[src/rtl/pipe_hazard_ctrl.sv]
// Pipeline hazard control for the 5-stage RV32 core.
// Produces stall/flush controls for load-use, EX redirects and the multi-cycle divider handshake.
module pipe_hazard_ctrl #(
    parameter int MD_MAX_WAIT = 64,
    parameter int CNT_W       = 16
) (
    input  logic             clk,
    input  logic             rst,
    input  logic [4:0]       id_rs1_addr,
    input  logic [4:0]       id_rs2_addr,
    input  logic             id_rs1_used,
    input  logic             id_rs2_used,
    input  logic [6:0]       ex_opcode,
    input  logic             ex_rd_we,
    input  logic [4:0]       ex_rd_addr,
    input  logic             ex_is_div,
    input  logic             ex_redirect,
    input  logic             md_done,
    output logic             pc_stall,
    output logic             ifid_stall,
    output logic             ifid_flush,
    output logic             idex_stall,
    output logic             idex_flush,
    output logic             exmem_flush,
    output logic             md_start,
    output logic             md_busy,
    output logic             md_err,
    output logic [CNT_W-1:0] stall_cnt
);

    localparam int WAIT_W = $clog2(MD_MAX_WAIT);

    localparam logic [0:0] ST_RUN     = 1'b0;
    localparam logic [0:0] ST_MD_WAIT = 1'b1;

    localparam logic [6:0] OP_LOAD = 7'b0000011;

    logic [0:0]        state;
    logic [0:0]        state_nxt;
    logic [WAIT_W-1:0] wait_cnt;
    logic [WAIT_W-1:0] wait_cnt_nxt;
    logic              set_err;
    logic              load_use;
    logic              wd_expire;

    assign load_use = (ex_opcode == OP_LOAD) && ex_rd_we && (ex_rd_addr != 5'd0) &&
                      ((id_rs1_used && (id_rs1_addr == ex_rd_addr)) ||
                       (id_rs2_used && (id_rs2_addr == ex_rd_addr)));

    // The watchdog release happens in the cycle the counter sits at its last value.
    assign wd_expire = !md_done && (wait_cnt == WAIT_W'(MD_MAX_WAIT - 1));

    assign md_busy = (state == ST_MD_WAIT);

    always_comb begin
        // NOTE: every output gets a default first so no path can infer a latch.
        pc_stall     = 1'b0;
        ifid_stall   = 1'b0;
        ifid_flush   = 1'b0;
        idex_stall   = 1'b0;
        idex_flush   = 1'b0;
        exmem_flush  = 1'b0;
        md_start     = 1'b0;
        state_nxt    = state;
        wait_cnt_nxt = wait_cnt;
        set_err      = 1'b0;

        if (rst) begin
            ifid_flush  = 1'b1;
            idex_flush  = 1'b1;
            exmem_flush = 1'b1;
        end else begin
            case (state)
                ST_RUN: begin
                    if (ex_redirect) begin
                        ifid_flush = 1'b1;
                        idex_flush = 1'b1;
                    end else if (ex_is_div) begin
                        md_start     = 1'b1;
                        pc_stall     = 1'b1;
                        ifid_stall   = 1'b1;
                        idex_stall   = 1'b1;
                        exmem_flush  = 1'b1;
                        state_nxt    = ST_MD_WAIT;
                        wait_cnt_nxt = '0;
                    end else if (load_use) begin
                        pc_stall   = 1'b1;
                        ifid_stall = 1'b1;
                        idex_flush = 1'b1;
                    end
                end
                ST_MD_WAIT: begin
                    // Release (done or watchdog) lets the divide result move on to MEM.
                    if (md_done || wd_expire) begin
                        state_nxt = ST_RUN;
                        set_err   = wd_expire;
                    end else begin
                        pc_stall     = 1'b1;
                        ifid_stall   = 1'b1;
                        idex_stall   = 1'b1;
                        exmem_flush  = 1'b1;
                        wait_cnt_nxt = wait_cnt + WAIT_W'(1);
                    end
                end
                default: state_nxt = ST_RUN;
            endcase
        end
    end

    always_ff @(posedge clk) begin
        // NOTE: registered state uses non-blocking assignments so all flops update together.
        if (rst) begin
            state     <= ST_RUN;
            wait_cnt  <= '0;
            md_err    <= 1'b0;
            stall_cnt <= '0;
        end else begin
            state    <= state_nxt;
            wait_cnt <= wait_cnt_nxt;
            if (set_err) begin
                md_err <= 1'b1;
            end
            if (pc_stall && (stall_cnt != {CNT_W{1'b1}})) begin
                stall_cnt <= stall_cnt + CNT_W'(1);
            end
        end
    end

endmodule
[config.mk]
export PLATFORM = asap7
export DESIGN_NAME = pipe_hazard_ctrl
export DESIGN_NICKNAME = d
export VERILOG_FILES = /design/src/rtl/pipe_hazard_ctrl.sv
export SDC_FILE = /design/constraint.sdc
export NUM_CORES = 1
export LEC_CHECK = 0
export BUFFER_PORTS_ARGS = -buffer_cell BUFx2_ASAP7_75t_R
export CORE_ASPECT_RATIO = 2
export CORE_MARGIN = 2.5
export CORE_UTILIZATION = 47
export CORNER = TC
export DETAILED_ROUTE_END_ITERATION = 6
export PLACE_DENSITY_LB_ADDON = 0.25
export SYNTH_ARGS = -nofsm -noshare
export SYNTH_HDL_FRONTEND = slang
export SYNTH_SLANG_ARGS = --single-unit
[constraint.sdc]
# times in ps, capacitances in fF
create_clock -name clk -period 295 [get_ports clk]
set_input_delay 44.25 -clock clk [delete_from_list [all_inputs] [get_ports clk]]
set_output_delay 44.25 -clock clk [all_outputs]
set_load 3 [all_outputs]
Yosys cells after proc, flatten, opt, wreduce, memory -nomap -nowiden. Index checks and enable logic that the tools add are counted.

Reductions and logical operators: 12. Add/subtract/negate cells: 2. Eq/ne operators: 8. Bitwise operators: 1. Multiplexer cells: 27.

Operators with widths (count): two-way mux 1 bit (21); two-way mux 6 bit (3); adder 16 x 1 -> 16 bit (second input constant) (1); != test 16 bit (second input constant) (1); case mux 6 bit (2 select lines) (1); == test 5 bit (2); == test 7 x 2 -> 1 bit (second input constant) (1); logical AND 1 bit (7); adder 6 x 1 -> 6 bit (second input constant) (1); == test 6 bit (second input constant) (1); != test 2 bit (second input constant) (3); nonzero test 5 bit (1); case mux 1 bit (2 select lines) (2); AND reduction 3 bit (1); logical OR 1 bit (2); logical NOT 1 bit (1); NOT 1 bit (1).

Bits in registers: 24. Word-level logic and storage cells: 54.

Longest topological paths before layout. Gate-level depths: netlist of the first run.

Depth in word-level cells: 10. Mapped depth: 9. Mapped depth without buffers: 7.

Worst setup path after synthesis of the first run. OpenSTA, ideal clock, no wires.

Path kind: flip-flop to output port. Start point: register wait_cnt[0]. End point: output pc_stall. Slack: -43.9 ps. Arrival: 294.6 ps. Stages on the path, launching flop included: 8. Data required time: 250.8 ps. Path buffers: 2. Path through: DFFHQNx1 > OR5x1 > OR2x2 > AO32x1 > AOI22x1 > INVx1 > BUFx3 > BUFx2.

Cells in the longest elaborated chain, start to end: 6.

RTL lines: start, declared (RTL line 40) `logic [WAIT_W-1:0] wait_cnt;`; start signal, assigned (RTL line 119) `wait_cnt <= wait_cnt_nxt;`; == test 6 bit (RTL line 51) `assign wd_expire = !md_done && (wait_cnt == WAIT_W'(MD_MAX_WAIT - 1));`; logical AND 1 bit (RTL line 51); logical OR 1 bit (RTL line 94) `if (md_done || wd_expire) begin`; two-way mux 1 bit; case mux 1 bit (2 select lines); two-way mux 1 bit; end, declared (RTL line 19) `output logic pc_stall,`.

Every way passes these cells.

Final worst setup path of the first run.
Start point: register wait_cnt[4]. End point: output pc_stall.

Cells in the longest elaborated chain, start to end: 6.

RTL lines: == test 6 bit (RTL line 51); logical AND 1 bit (RTL line 51); logical OR 1 bit (RTL line 94); two-way mux 1 bit (RTL line 94); case mux 1 bit (2 select lines) (RTL line 73) `case (state)`; two-way mux 1 bit (RTL line 68) `if (rst) begin`.

Every way passes these cells.

==> results.sh, run 1 <==
export IMPL_timing_critical_path_to_type="output pin"
export IMPL_cp_slowest_stage_delay_ps=61
export IMPL_crit_arrival_ps=299
export IMPL_grt_first_pass_wirelength_um=938
export IMPL_finalWirelength_um=595
export IMPL_syn_num_nets=218
export IMPL_maximum_number_of_pins_on_one_net_before_global_route_repair=15
export IMPL_holdPathStages=3
export IMPL_final_nets=302
export IMPL_tightestPinTransition_ps=85.55
export IMPL_rd_place_congestion=0.5232
export IMPL_route_m3_wl_um=313
export IMPL_worst_ep_required_time_ps=251
export IMPL_placeableCoreArea_um2=45.42
export IMPL_synthDominantAreaCellType="DFFHQNx1_ASAP7_75t_R"
export IMPL_clk_insertion_delay_late_ps=51
export IMPL_violations="negative setup slack"
export IMPL_grt_setup_unrepaired="yes"
export IMPL_die_width_um=9.868
export IMPL_crit_buf_inv=3
export IMPL_tritoncts_num_sinks=24
export IMPL_synth_top_cell_area_share=0.3141
export IMPL_yosysSeqAreaShare=0.3141
export IMPL_design_die_area_um2=145.4
export IMPL_layout_min_cycle_time_ps=343.4
export IMPL_h_tree_depth=1
export IMPL_drv_max_cap_violation_count=0
export IMPL_final_fill_count=261
export IMPL_clk_pin_slew_ps=43
export IMPL_drt_iter0_drc=37
export IMPL_max_slew_margin_rel=0.7327
export IMPL_multi_input_comb_area_um2=13.75
export IMPL_post_route_worst_setup_slack_ps=-48.36
export IMPL_route_detailed_wl_per_inst_um=1.745
export IMPL_finalCoreUtilization=0.7002
export IMPL_antenna_cell_count=0
export IMPL_worstSetupPathType="reg2out"
export IMPL_synth_area_leaders="DFFHQNx1_ASAP7_75t_R (31%), XNOR2x2_ASAP7_75t_R (7.2%), OR3x1_ASAP7_75t_R (6.7%)"
export IMPL_final_setup_viol_count=19
export IMPL_mostFrequentLayoutCell="BUFx2_ASAP7_75t_R"
export IMPL_worstHoldStart="md_done"
export IMPL_cpMaxStageDelayCell="DFFHQNx1_ASAP7_75t_R"
export IMPL_warnings_synthesis=1
export IMPL_power_per_cell_area_mw_per_mm2=5706
export IMPL_register_area_um2=6.998
export IMPL_total_power_w=0.0001814
export IMPL_gr_total_overflow=0
export IMPL_synth_distinct_cells=32
export IMPL_synth_seq_cells=24
export IMPL_placed_cells_incl_taps=327
export IMPL_routed_wl_m4_um=46
export IMPL_max_clock_path_buffers=2
export IMPL_drive_gt1_frac=0.4797
export IMPL_highest_attainable_clock_frequency_mhz=2912
export IMPL_synth_cells=188
export IMPL_cell_area_synth_um2=22.28
export IMPL_synth_avg_cell_area_um2=0.1185
export IMPL_reg2reg_depth=6
export IMPL_clock_tree_from_tritoncts="built"
export IMPL_cts_root_buffer="BUFx2_ASAP7_75t_R"
export IMPL_synth_async_reset_ratio=0
export IMPL_ant_nets=0
export IMPL_critPathTopFamily="simple AND/OR/NAND/NOR gates"
export IMPL_finClkSkew_ps=4.618
export IMPL_floorplan_die_height_um=14.74
export IMPL_ys_dominant_reg_cell="DFFHQNx1_ASAP7_75t_R"
export IMPL_critical_path_max_fanout=3
export IMPL_critical_path_cell_chain="OR5x1 > OR2x2 > AO32x1 > AOI22x1 > INVx2 > BUFx6f > BUFx6f"
export IMPL_cpMostUsedCell="BUFx6f_ASAP7_75t_R"
export IMPL_fin_crit_sh=1.164
export IMPL_launching_point_of_the_worst_reg2reg_path="stall_cnt[4]"
export IMPL_tritoncts_num_buffers=3
export IMPL_hold_class="in2reg"
export IMPL_worst_setup_path_start_kind="flop"
export IMPL_hold_end="md_err"
export IMPL_reg2reg_to="stall_cnt[11]"
export IMPL_final_max_slew_viol_count=0
export IMPL_drt_pass1_iter_count=2
export IMPL_hpwlAfterDp_um=499.2
export IMPL_syn2layout_area_growth_pct=42.74
export IMPL_gr_usage_all_layers=0.05015
export IMPL_ir_drop_v=0.002721
export IMPL_final_cell_mix="BUFx2_ASAP7_75t_R (53), BUFx3_ASAP7_75t_R (31), INVx1_ASAP7_75t_R (29)"
export IMPL_postPlaceCellArea_um2=29.71
export IMPL_vias=1980
export IMPL_stdcell_count=341
export IMPL_design_area_um2=31.80
export IMPL_initial_utilization=0.4905
export IMPL_outcome="finished, violations left"
export IMPL_boundaryPins=55
export IMPL_rows=35
export IMPL_via_count_of_the_first_global_routing_pass=2035
export IMPL_timing_hold_violations_final=0
export IMPL_m2_routed_wirelength_after_detailed_routing_um=155
export IMPL_route_detailed_drc=0
export IMPL_leakage_nw=31.80
export IMPL_rrSetupSlack_ps=-17
export IMPL_avgViaCountPerCell=5.806
export IMPL_setup_total_negative_slack_ps=-347.0
export IMPL_port_buffer_count=54
[kinds of logic after synthesis]
family,Yosys count,synth area share
simple gates,73,0.3213
xor+xnor,10,0.07199
buf+inv,41,0.09490
flops,24,0.3141
compound gates,40,0.1976
[layer usage]
metal / up-vias / global-route usage / share of wire
M7: - / 0 / 0
M6: 0 / 0 / 0
M5: 0 / 0.04376 / 0.13
M4: 42 / 0.01901 / 0.077
M3: 100 / 0.1117 / 0.53
M2: 1028 / 0.07023 / 0.26
M1: 810 / - / -
[where the power goes]
| part | leakage, nW | total [W] | switching, W | internal (W) |
|---|---|---|---|---|
| combinational | 26.2 | 0.0000382 | 0.0000173 | 0.0000208 |
| clock | 0.341 | 0.0000469 | 0.0000301 | 0.0000167 |
| sequential | 5.26 | 0.0000964 | 0.000000344 | 0.0000961 |
[sequential cells by signal (all words and copies together), names as in the netlist]
register	count
wait_cnt	6
md_err	1
stall_cnt	16
md_busy	1
[Yosys cell counts, types with 2 or more instances]
| cell | count |
|---|---|
| AND2x2_ASAP7_75t_R | 4 |
| AND3x1_ASAP7_75t_R | 10 |
| AND3x2_ASAP7_75t_R | 2 |
| AND4x1_ASAP7_75t_R | 5 |
| AND5x1_ASAP7_75t_R | 4 |
| AO21x1_ASAP7_75t_R | 14 |
| AOI21x1_ASAP7_75t_R | 7 |
| BUFx2_ASAP7_75t_R | 6 |
| BUFx3_ASAP7_75t_R | 3 |
| DFFHQNx1_ASAP7_75t_R | 24 |
| INVx1_ASAP7_75t_R | 31 |
| NAND2x1_ASAP7_75t_R | 7 |
| NOR2x1_ASAP7_75t_R | 8 |
| OA211x2_ASAP7_75t_R | 2 |
| OA21x2_ASAP7_75t_R | 4 |
| OAI21x1_ASAP7_75t_R | 8 |
| OR2x2_ASAP7_75t_R | 5 |
| OR3x1_ASAP7_75t_R | 17 |
| OR4x1_ASAP7_75t_R | 3 |
| OR5x1_ASAP7_75t_R | 3 |
| XNOR2x2_ASAP7_75t_R | 10 |
[repair_timing]
action                     CTS  global route
resized for setup           16             1
pin swaps                   18            12
gates cloned                 1             0
setup buffers                7             6
hold buffers                 0             0
setup endpoints to repair   18            19
[worst register-to-register path: stages (launching register included)]
cell	delay, ps
DFFHQNx1_ASAP7_75t_R	61
OR5x1_ASAP7_75t_R	54
OR5x2_ASAP7_75t_R	67
OR2x6_ASAP7_75t_R	37
OR3x1_ASAP7_75t_R	34
OR3x1_ASAP7_75t_R	32
AOI21x1_ASAP7_75t_R	12
[worst max path at each step]
stage	from	slack (ps)	end	cells past startpoint
final	wait_cnt[4]	-48	pc_stall	7
after global routing	wait_cnt[4]	-60	ifid_stall	7
after CTS	wait_cnt[0]	-52	pc_stall	7
after detailed placement	stall_cnt[0]	-21	stall_cnt[3]	6
after global placement	stall_cnt[0]	-18	stall_cnt[3]	6
after floorplan	wait_cnt[1]	-26	pc_stall	7
[area by class of cell]
type                            count  area share
Clock buffer                        4     0.01055
Inverter                           32     0.04539
Multi-Input combinational cell    124      0.4324
Sequential cell                    24      0.2201
Tap cell                           70     0.06419
Timing Repair Buffer               87      0.2274
[per-stage QoR]
stage | setup WS (ps) | hold slack, ps
2_1_floorplan | -25.66 | 51.93
3_3_place_gp | -18.43 | 54.29
3_5_place_dp | -21.03 | 54.69
4_1_cts | -51.51 | 13.38
5_1_grt | -59.82 | 11.39
6_report | -48.36 | 13.73
Power figures use the tool's default switching activity.
==> inputs of run 2 (changes only) <==
--- a/config.mk
+++ b/config.mk
@@ -11,7 +11,7 @@
 export CORE_UTILIZATION = 47
 export CORNER = TC
 export DETAILED_ROUTE_END_ITERATION = 6
-export PLACE_DENSITY_LB_ADDON = 0.25
+export PLACE_DENSITY = 0.83
 export SYNTH_ARGS = -nofsm -noshare
 export SYNTH_HDL_FRONTEND = slang
 export SYNTH_SLANG_ARGS = --single-unit
==> results.sh, run 2 (synthesis gave the netlist of run 1 again) <==
export IMPL_outcome="finished, violations left"
export IMPL_violations="negative setup slack"
export IMPL_rd_place_congestion=0.5080
export IMPL_final_cell_mix="BUFx2_ASAP7_75t_R (53), INVx1_ASAP7_75t_R (28), BUFx3_ASAP7_75t_R (26)"
export IMPL_power_internal_w=0.0001309
export IMPL_port_buffer_count=54
export IMPL_power_per_cell_area_mw_per_mm2=5575
export IMPL_largest_register_by_flop_count="stall_cnt"
export IMPL_power_share_combinational=0.225
export IMPL_total_power_w=0.0001806
export IMPL_critical_path_cell_chain="OR5x1 > OR2x2 > AO32x1 > AOI22x1 > INVx2 > BUFx6f > BUFx6f"
export IMPL_worstSetupPathType="reg2out"
export IMPL_layout_min_cycle_time_ps=347.9
export IMPL_h_tree_depth=1
export IMPL_cp_slowest_stage_delay_ps=63
export IMPL_via_count_of_the_first_global_routing_pass=2028
export IMPL_drive_gt1_frac=0.4963
export IMPL_clock_tree_from_tritoncts="built"
export IMPL_critPathCapture="pc_stall"
export IMPL_tightestPinTransition_ps=88.43
export IMPL_finalWirelength_um=592
export IMPL_timing_hold_violations_final=0
export IMPL_final_max_slew_viol_count=0
export IMPL_placeableCoreArea_um2=45.42
export IMPL_launching_point_of_the_worst_reg2reg_path="wait_cnt[0]"
export IMPL_route_detailed_wl_per_inst_um=1.731
export IMPL_reg2reg_to="stall_cnt[6]"
export IMPL_power_share_sequential=0.535
export IMPL_boundaryPins=55
export IMPL_clk_pin_slew_ps=46
export IMPL_routed_wl_m4_um=52
export IMPL_grt_first_pass_wirelength_um=926
export IMPL_rrSetupSlack_ps=-35
export IMPL_crit_start="wait_cnt[0]"
export IMPL_finClkSkew_ps=6.556
export IMPL_layout_top_registers="stall_cnt (16), wait_cnt (6)"
export IMPL_vias=1938
export IMPL_max_clock_path_buffers=2
export IMPL_avgViaCountPerCell=5.667
export IMPL_antenna_cell_count=0
export IMPL_leakage_nw=32.94
export IMPL_finalCoreUtilization=0.7133
export IMPL_floorplan_die_height_um=14.74
export IMPL_clk_insertion_delay_late_ps=52
export IMPL_hpwlAfterDp_um=488.9
export IMPL_tritoncts_num_buffers=3
export IMPL_cts_root_buffer="BUFx2_ASAP7_75t_R"
export IMPL_route_m3_wl_um=313
export IMPL_max_slew_margin_rel=0.7237
export IMPL_highest_attainable_clock_frequency_mhz=2874
export IMPL_drt_iter0_drc=17
export IMPL_post_route_worst_setup_slack_ps=-52.94
export IMPL_cpMaxStageDelayCell="DFFHQNx1_ASAP7_75t_R"
export IMPL_tritoncts_num_sinks=24
export IMPL_fin_crit_sh=1.179
export IMPL_m2_routed_wirelength_after_detailed_routing_um=170
export IMPL_mostFrequentLayoutCell="BUFx2_ASAP7_75t_R"
export IMPL_largest_register_ffs=16
export IMPL_drv_max_cap_violation_count=0
export IMPL_syn2layout_area_growth_pct=45.42
export IMPL_gr_usage_all_layers=0.04928
export IMPL_final_setup_viol_count=18
export IMPL_design_die_area_um2=145.4
export IMPL_reg2reg_depth=10
export IMPL_ir_drop_v=0.003288
export IMPL_ant_nets=0
export IMPL_die_width_um=9.868
export IMPL_drt_pass1_iter_count=2
export IMPL_crit_arrival_ps=304
export IMPL_timing_critical_path_to_type="output pin"
export IMPL_switching_share_of_power=0.2749
export IMPL_critical_path_max_fanout=3
export IMPL_final_nets=303
export IMPL_hold_class="in2reg"
export IMPL_p_switching_w=0.00004965
export IMPL_worst_ep_required_time_ps=251
export IMPL_worst_setup_path_start_kind="flop"
export IMPL_cts_hold_fix_bufs=0
export IMPL_cpMostUsedCell="BUFx6f_ASAP7_75t_R"
export IMPL_clkPwrFrac=0.241
export IMPL_route_detailed_drc=0
export IMPL_rows=35
export IMPL_grt_setup_unrepaired="yes"
export IMPL_gr_total_overflow=0
export IMPL_maximum_number_of_pins_on_one_net_before_global_route_repair=15
export IMPL_initial_utilization=0.4905
export IMPL_setup_total_negative_slack_ps=-403.1
run 2: cell count changes in the layout (fill, tap and decap cells not counted):
cell / delta
BUFx4f_ASAP7_75t_R: -1
NAND2x1_ASAP7_75t_R: -2
NOR2x2_ASAP7_75t_R: +1
NAND2x2_ASAP7_75t_R: +2
INVx3_ASAP7_75t_R: +2
BUFx6f_ASAP7_75t_R: +6
INVx1_ASAP7_75t_R: -1
NOR2x1_ASAP7_75t_R: -1
BUFx3_ASAP7_75t_R: -5
run 2: final cells by class:
type | count | area (µm²)
inverters | 32 | 1.473
clock inverters | 1 | 0.07290
repair buffers | 88 | 7.669
well taps | 70 | 2.041
fillers | 245 | 13.02
flip-flops and latches | 24 | 6.998
multi-input cells | 124 | 13.92
clock buffers | 3 | 0.2187
run 2: worst max-delay path, delay by kind of cell (launching register included):
kind | cells | cell delay [ps]
flip-flops | 1 | 63
AND/OR/NAND/NOR | 2 | 79
buffers and inverters | 3 | 49
AO/OA/AOI/OAI | 2 | 59
run 2: power by group through the flow:
| stage | combinational (W) | sequential (W) | clock, W |
|---|---|---|---|
| 2_1_floorplan | 0.0000231 | 0.000101 | 0 |
| 3_3_place_gp | 0.0000361 | 0.000101 | 0 |
| 3_5_place_dp | 0.0000364 | 0.000101 | 0 |
| 4_1_cts | 0.0000393 | 0.0000966 | 0.0000430 |
| 5_1_grt | 0.0000423 | 0.0000966 | 0.0000470 |
| 6_report | 0.0000406 | 0.0000965 | 0.0000435 |
run 2: worst min path at each step:
| stage | cells past startpoint | startpoint | endpoint |
|---|---|---|---|
| 2_1_floorplan | 1 | md_err | md_err |
| 3_3_place_gp | 1 | md_err | md_err |
| 3_5_place_dp | 1 | md_err | md_err |
| 4_1_cts | 3 | md_done | md_err |
| 5_1_grt | 3 | md_done | md_err |
| 6_report | 3 | md_done | md_err |
run 2: repair_timing:
item	CTS	global route
setup buffers	9	5
setup endpoints to repair	19	20
pin swaps	21	11
cloned	1	0
resized for setup	19	8
run 2: through the flow:
stage                     cell area (µm²)  setup WS (ps)  hold WS [ps]  cells
after CTS                           31.68         -51.69         13.53    338
after floorplan                     22.45         -25.66         51.93    188
after global routing                32.40         -63.05         12.19    342
after detailed placement            29.66         -23.47         54.56    325
after global placement              29.66         -23.00         53.72    325
final                               32.40         -52.94         14.15    342
run 2: metal layers:
metal	share of wire	global-route usage
M2	0.29	0.06985
M3	0.53	0.1121
M4	0.088	0.02700
M5	0.093	0.03046
M6	0	0
M7	0	0
==> inputs of run 3 (changes only) <==
--- a/config.mk
+++ b/config.mk
@@ -8,10 +8,10 @@
 export BUFFER_PORTS_ARGS = -buffer_cell BUFx2_ASAP7_75t_R
 export CORE_ASPECT_RATIO = 2
 export CORE_MARGIN = 2.5
-export CORE_UTILIZATION = 47
+export CORE_UTILIZATION = 40
 export CORNER = TC
 export DETAILED_ROUTE_END_ITERATION = 6
-export PLACE_DENSITY = 0.83
+export PLACE_DENSITY = 0.73
 export SYNTH_ARGS = -nofsm -noshare
 export SYNTH_HDL_FRONTEND = slang
 export SYNTH_SLANG_ARGS = --single-unit
==> results.sh, run 3 (synthesis gave the netlist of run 1 again) <==
export IMPL_outcome="finished, violations left"
export IMPL_violations="negative setup slack"
export IMPL_power_share_sequential=0.540
export IMPL_placeableCoreArea_um2=53.74
export IMPL_timing_hold_violations_final=0
export IMPL_final_max_slew_viol_count=0
export IMPL_layout_top_registers="stall_cnt (16), wait_cnt (6)"
export IMPL_hold_end="md_err"
export IMPL_maximum_number_of_pins_on_one_net_before_global_route_repair=15
export IMPL_rrSetupSlack_ps=-23
export IMPL_reg2reg_depth=10
export IMPL_worst_ep_required_time_ps=251
export IMPL_tightestPinTransition_ps=63.74
export IMPL_placed_cells_incl_taps=334
export IMPL_critical_path_max_fanout=3
export IMPL_gr_total_overflow=0
export IMPL_post_place_ws_ps=-15.95
export IMPL_vias=1955
export IMPL_power_internal_w=0.0001297
export IMPL_drive_gt1_frac=0.4723
export IMPL_critical_path_cell_chain="OR5x1 > OR2x2 > AO32x1 > AOI22x1 > INVx2 > BUFx6f > BUFx6f"
export IMPL_design_area_um2=31.58
export IMPL_clk_pin_slew_ps=44
export IMPL_die_width_um=10.28
export IMPL_hold_class="in2reg"
export IMPL_stdcell_count=347
export IMPL_worst_setup_path_start_kind="flop"
export IMPL_drt_iter0_drc=27
export IMPL_highest_attainable_clock_frequency_mhz=2877
export IMPL_tritoncts_num_sinks=24
export IMPL_final_setup_viol_count=18
export IMPL_finClkSkew_ps=4.522
export IMPL_grt_setup_unrepaired="yes"
export IMPL_p_switching_w=0.00004889
export IMPL_cpMaxStageDelayCell="DFFHQNx1_ASAP7_75t_R"
export IMPL_holdPathStages=3
export IMPL_antenna_cell_count=0
export IMPL_worstHoldStart="md_done"
export IMPL_largest_register_by_flop_count="stall_cnt"
export IMPL_timing_critical_path_to_type="output pin"
export IMPL_cp_slowest_stage_delay_ps=63
export IMPL_post_route_worst_setup_slack_ps=-52.61
export IMPL_tritoncts_num_buffers=3
export IMPL_syn2layout_area_growth_pct=41.76
export IMPL_mostFrequentLayoutCell="BUFx2_ASAP7_75t_R"
export IMPL_postPlaceCellArea_um2=30.03
export IMPL_h_tree_depth=1
export IMPL_route_detailed_wl_per_inst_um=1.700
export IMPL_clkPwrFrac=0.242
export IMPL_ant_nets=0
export IMPL_final_cell_mix="BUFx2_ASAP7_75t_R (54), INVx1_ASAP7_75t_R (30), BUFx3_ASAP7_75t_R (29)"
export IMPL_switching_share_of_power=0.2738
export IMPL_cpMostUsedCell="BUFx6f_ASAP7_75t_R"
export IMPL_route_detailed_drc=0
export IMPL_finalCoreUtilization=0.5876
export IMPL_avgViaCountPerCell=5.634
export IMPL_design_die_area_um2=159.8
export IMPL_drv_max_cap_violation_count=0
export IMPL_cts_root_buffer="BUFx2_ASAP7_75t_R"
export IMPL_ir_drop_v=0.003190
export IMPL_cts_hold_fix_bufs=0
export IMPL_largest_register_ffs=16
export IMPL_fin_crit_sh=1.178
export IMPL_floorplan_die_height_um=15.55
export IMPL_final_nets=302
export IMPL_final_fill_count=318
export IMPL_hpwlAfterDp_um=494.1
export IMPL_finalWirelength_um=590
export IMPL_clk_insertion_delay_late_ps=51
export IMPL_max_clock_path_buffers=2
export IMPL_power_share_combinational=0.218
export IMPL_drt_pass1_iter_count=3
export IMPL_crit_arrival_ps=303
export IMPL_reg2reg_to="stall_cnt[7]"
export IMPL_grt_first_pass_wirelength_um=906
export IMPL_boundaryPins=55
export IMPL_via_count_of_the_first_global_routing_pass=1982
export IMPL_leakage_nw=31.76
export IMPL_gr_usage_all_layers=0.04371
export IMPL_fin_hold_ws_ps=13.46
export IMPL_clock_tree_from_tritoncts="built"
export IMPL_rd_place_congestion=0.5360
export IMPL_rows=38
export IMPL_layout_min_cycle_time_ps=347.6
export IMPL_worstSetupPathType="reg2out"
export IMPL_initial_utilization=0.4145
export IMPL_launching_point_of_the_worst_reg2reg_path="wait_cnt[0]"
export IMPL_port_buffer_count=54
export IMPL_max_slew_margin_rel=0.8008
export IMPL_power_per_cell_area_mw_per_mm2=5655
==> run 3: worst max path at each step <==
stage	slack, ps	endpoint	start	cells past startpoint
after detailed placement	-16	stall_cnt[3]	stall_cnt[0]	6
after global routing	-63	pc_stall	wait_cnt[0]	7
after CTS	-53	pc_stall	wait_cnt[0]	7
after global placement	-13	stall_cnt[3]	stall_cnt[0]	6
final	-53	pc_stall	wait_cnt[0]	7
after floorplan	-26	pc_stall	wait_cnt[1]	7
==> run 3: metal layers <==
| layer | up-vias | global-route usage | routed length [µm] |
|---|---|---|---|
| M1 | 809 | - | - |
| M2 | 1002 | 0.06540 | 170 |
| M3 | 107 | 0.09679 | 307 |
| M4 | 37 | 0.02257 | 55 |
| M5 | 0 | 0.02778 | 56 |
| M6 | 0 | 0 | 0 |
| M7 | - | 0 | 0 |
==> run 3: per-stage QoR <==
| step | total power [W] | setup TNS, ps |
|---|---|---|
| 6_report | 0.0001786 | -382.7 |
| 5_1_grt | 0.0001837 | -536.1 |
| 4_1_cts | 0.0001792 | -378.8 |
| 3_5_place_dp | 0.0001363 | -90.52 |
| 3_3_place_gp | 0.0001361 | -75.26 |
| 2_1_floorplan | 0.0001239 | -300.9 |
==> run 3: final cells by class <==
type | instances | area, µm² | share of cell area
Timing Repair Buffer | 88 | 7.421 | 0.2350
Clock inverter | 1 | 0.07290 | 0.002308
Inverter | 32 | 1.429 | 0.04524
Tap cell | 76 | 2.216 | 0.07018
Multi-Input combinational cell | 123 | 13.22 | 0.4187
Sequential cell | 24 | 6.998 | 0.2216
Clock buffer | 3 | 0.2187 | 0.006925
==> run 3: critical path, delay by kind of cell (launching register included) <==
kind                   cells  cell delay (ps)
AOI/OAI and AO/OA          2               59
buffers and inverters      3               49
DFF                        1               63
and+or+nand+nor            2               80
==> run 3: timing repair <==
action / 4_1_cts / 5_1_grt
gates resized for setup: 17 / 0
setup buffers: 6 / 1
setup endpoints to repair: 17 / 19
pin swaps: 13 / 4
gates cloned: 2 / 0
==> run 3: power groups by stage <==
stage                     Combinational (W)   Clock, W  Sequential, W
after floorplan                   0.0000231          0       0.000101
after global placement            0.0000352          0       0.000101
after detailed placement          0.0000354          0       0.000101
after CTS                         0.0000393  0.0000436      0.0000964
after global routing              0.0000406  0.0000467      0.0000964
final                             0.0000390  0.0000432      0.0000964
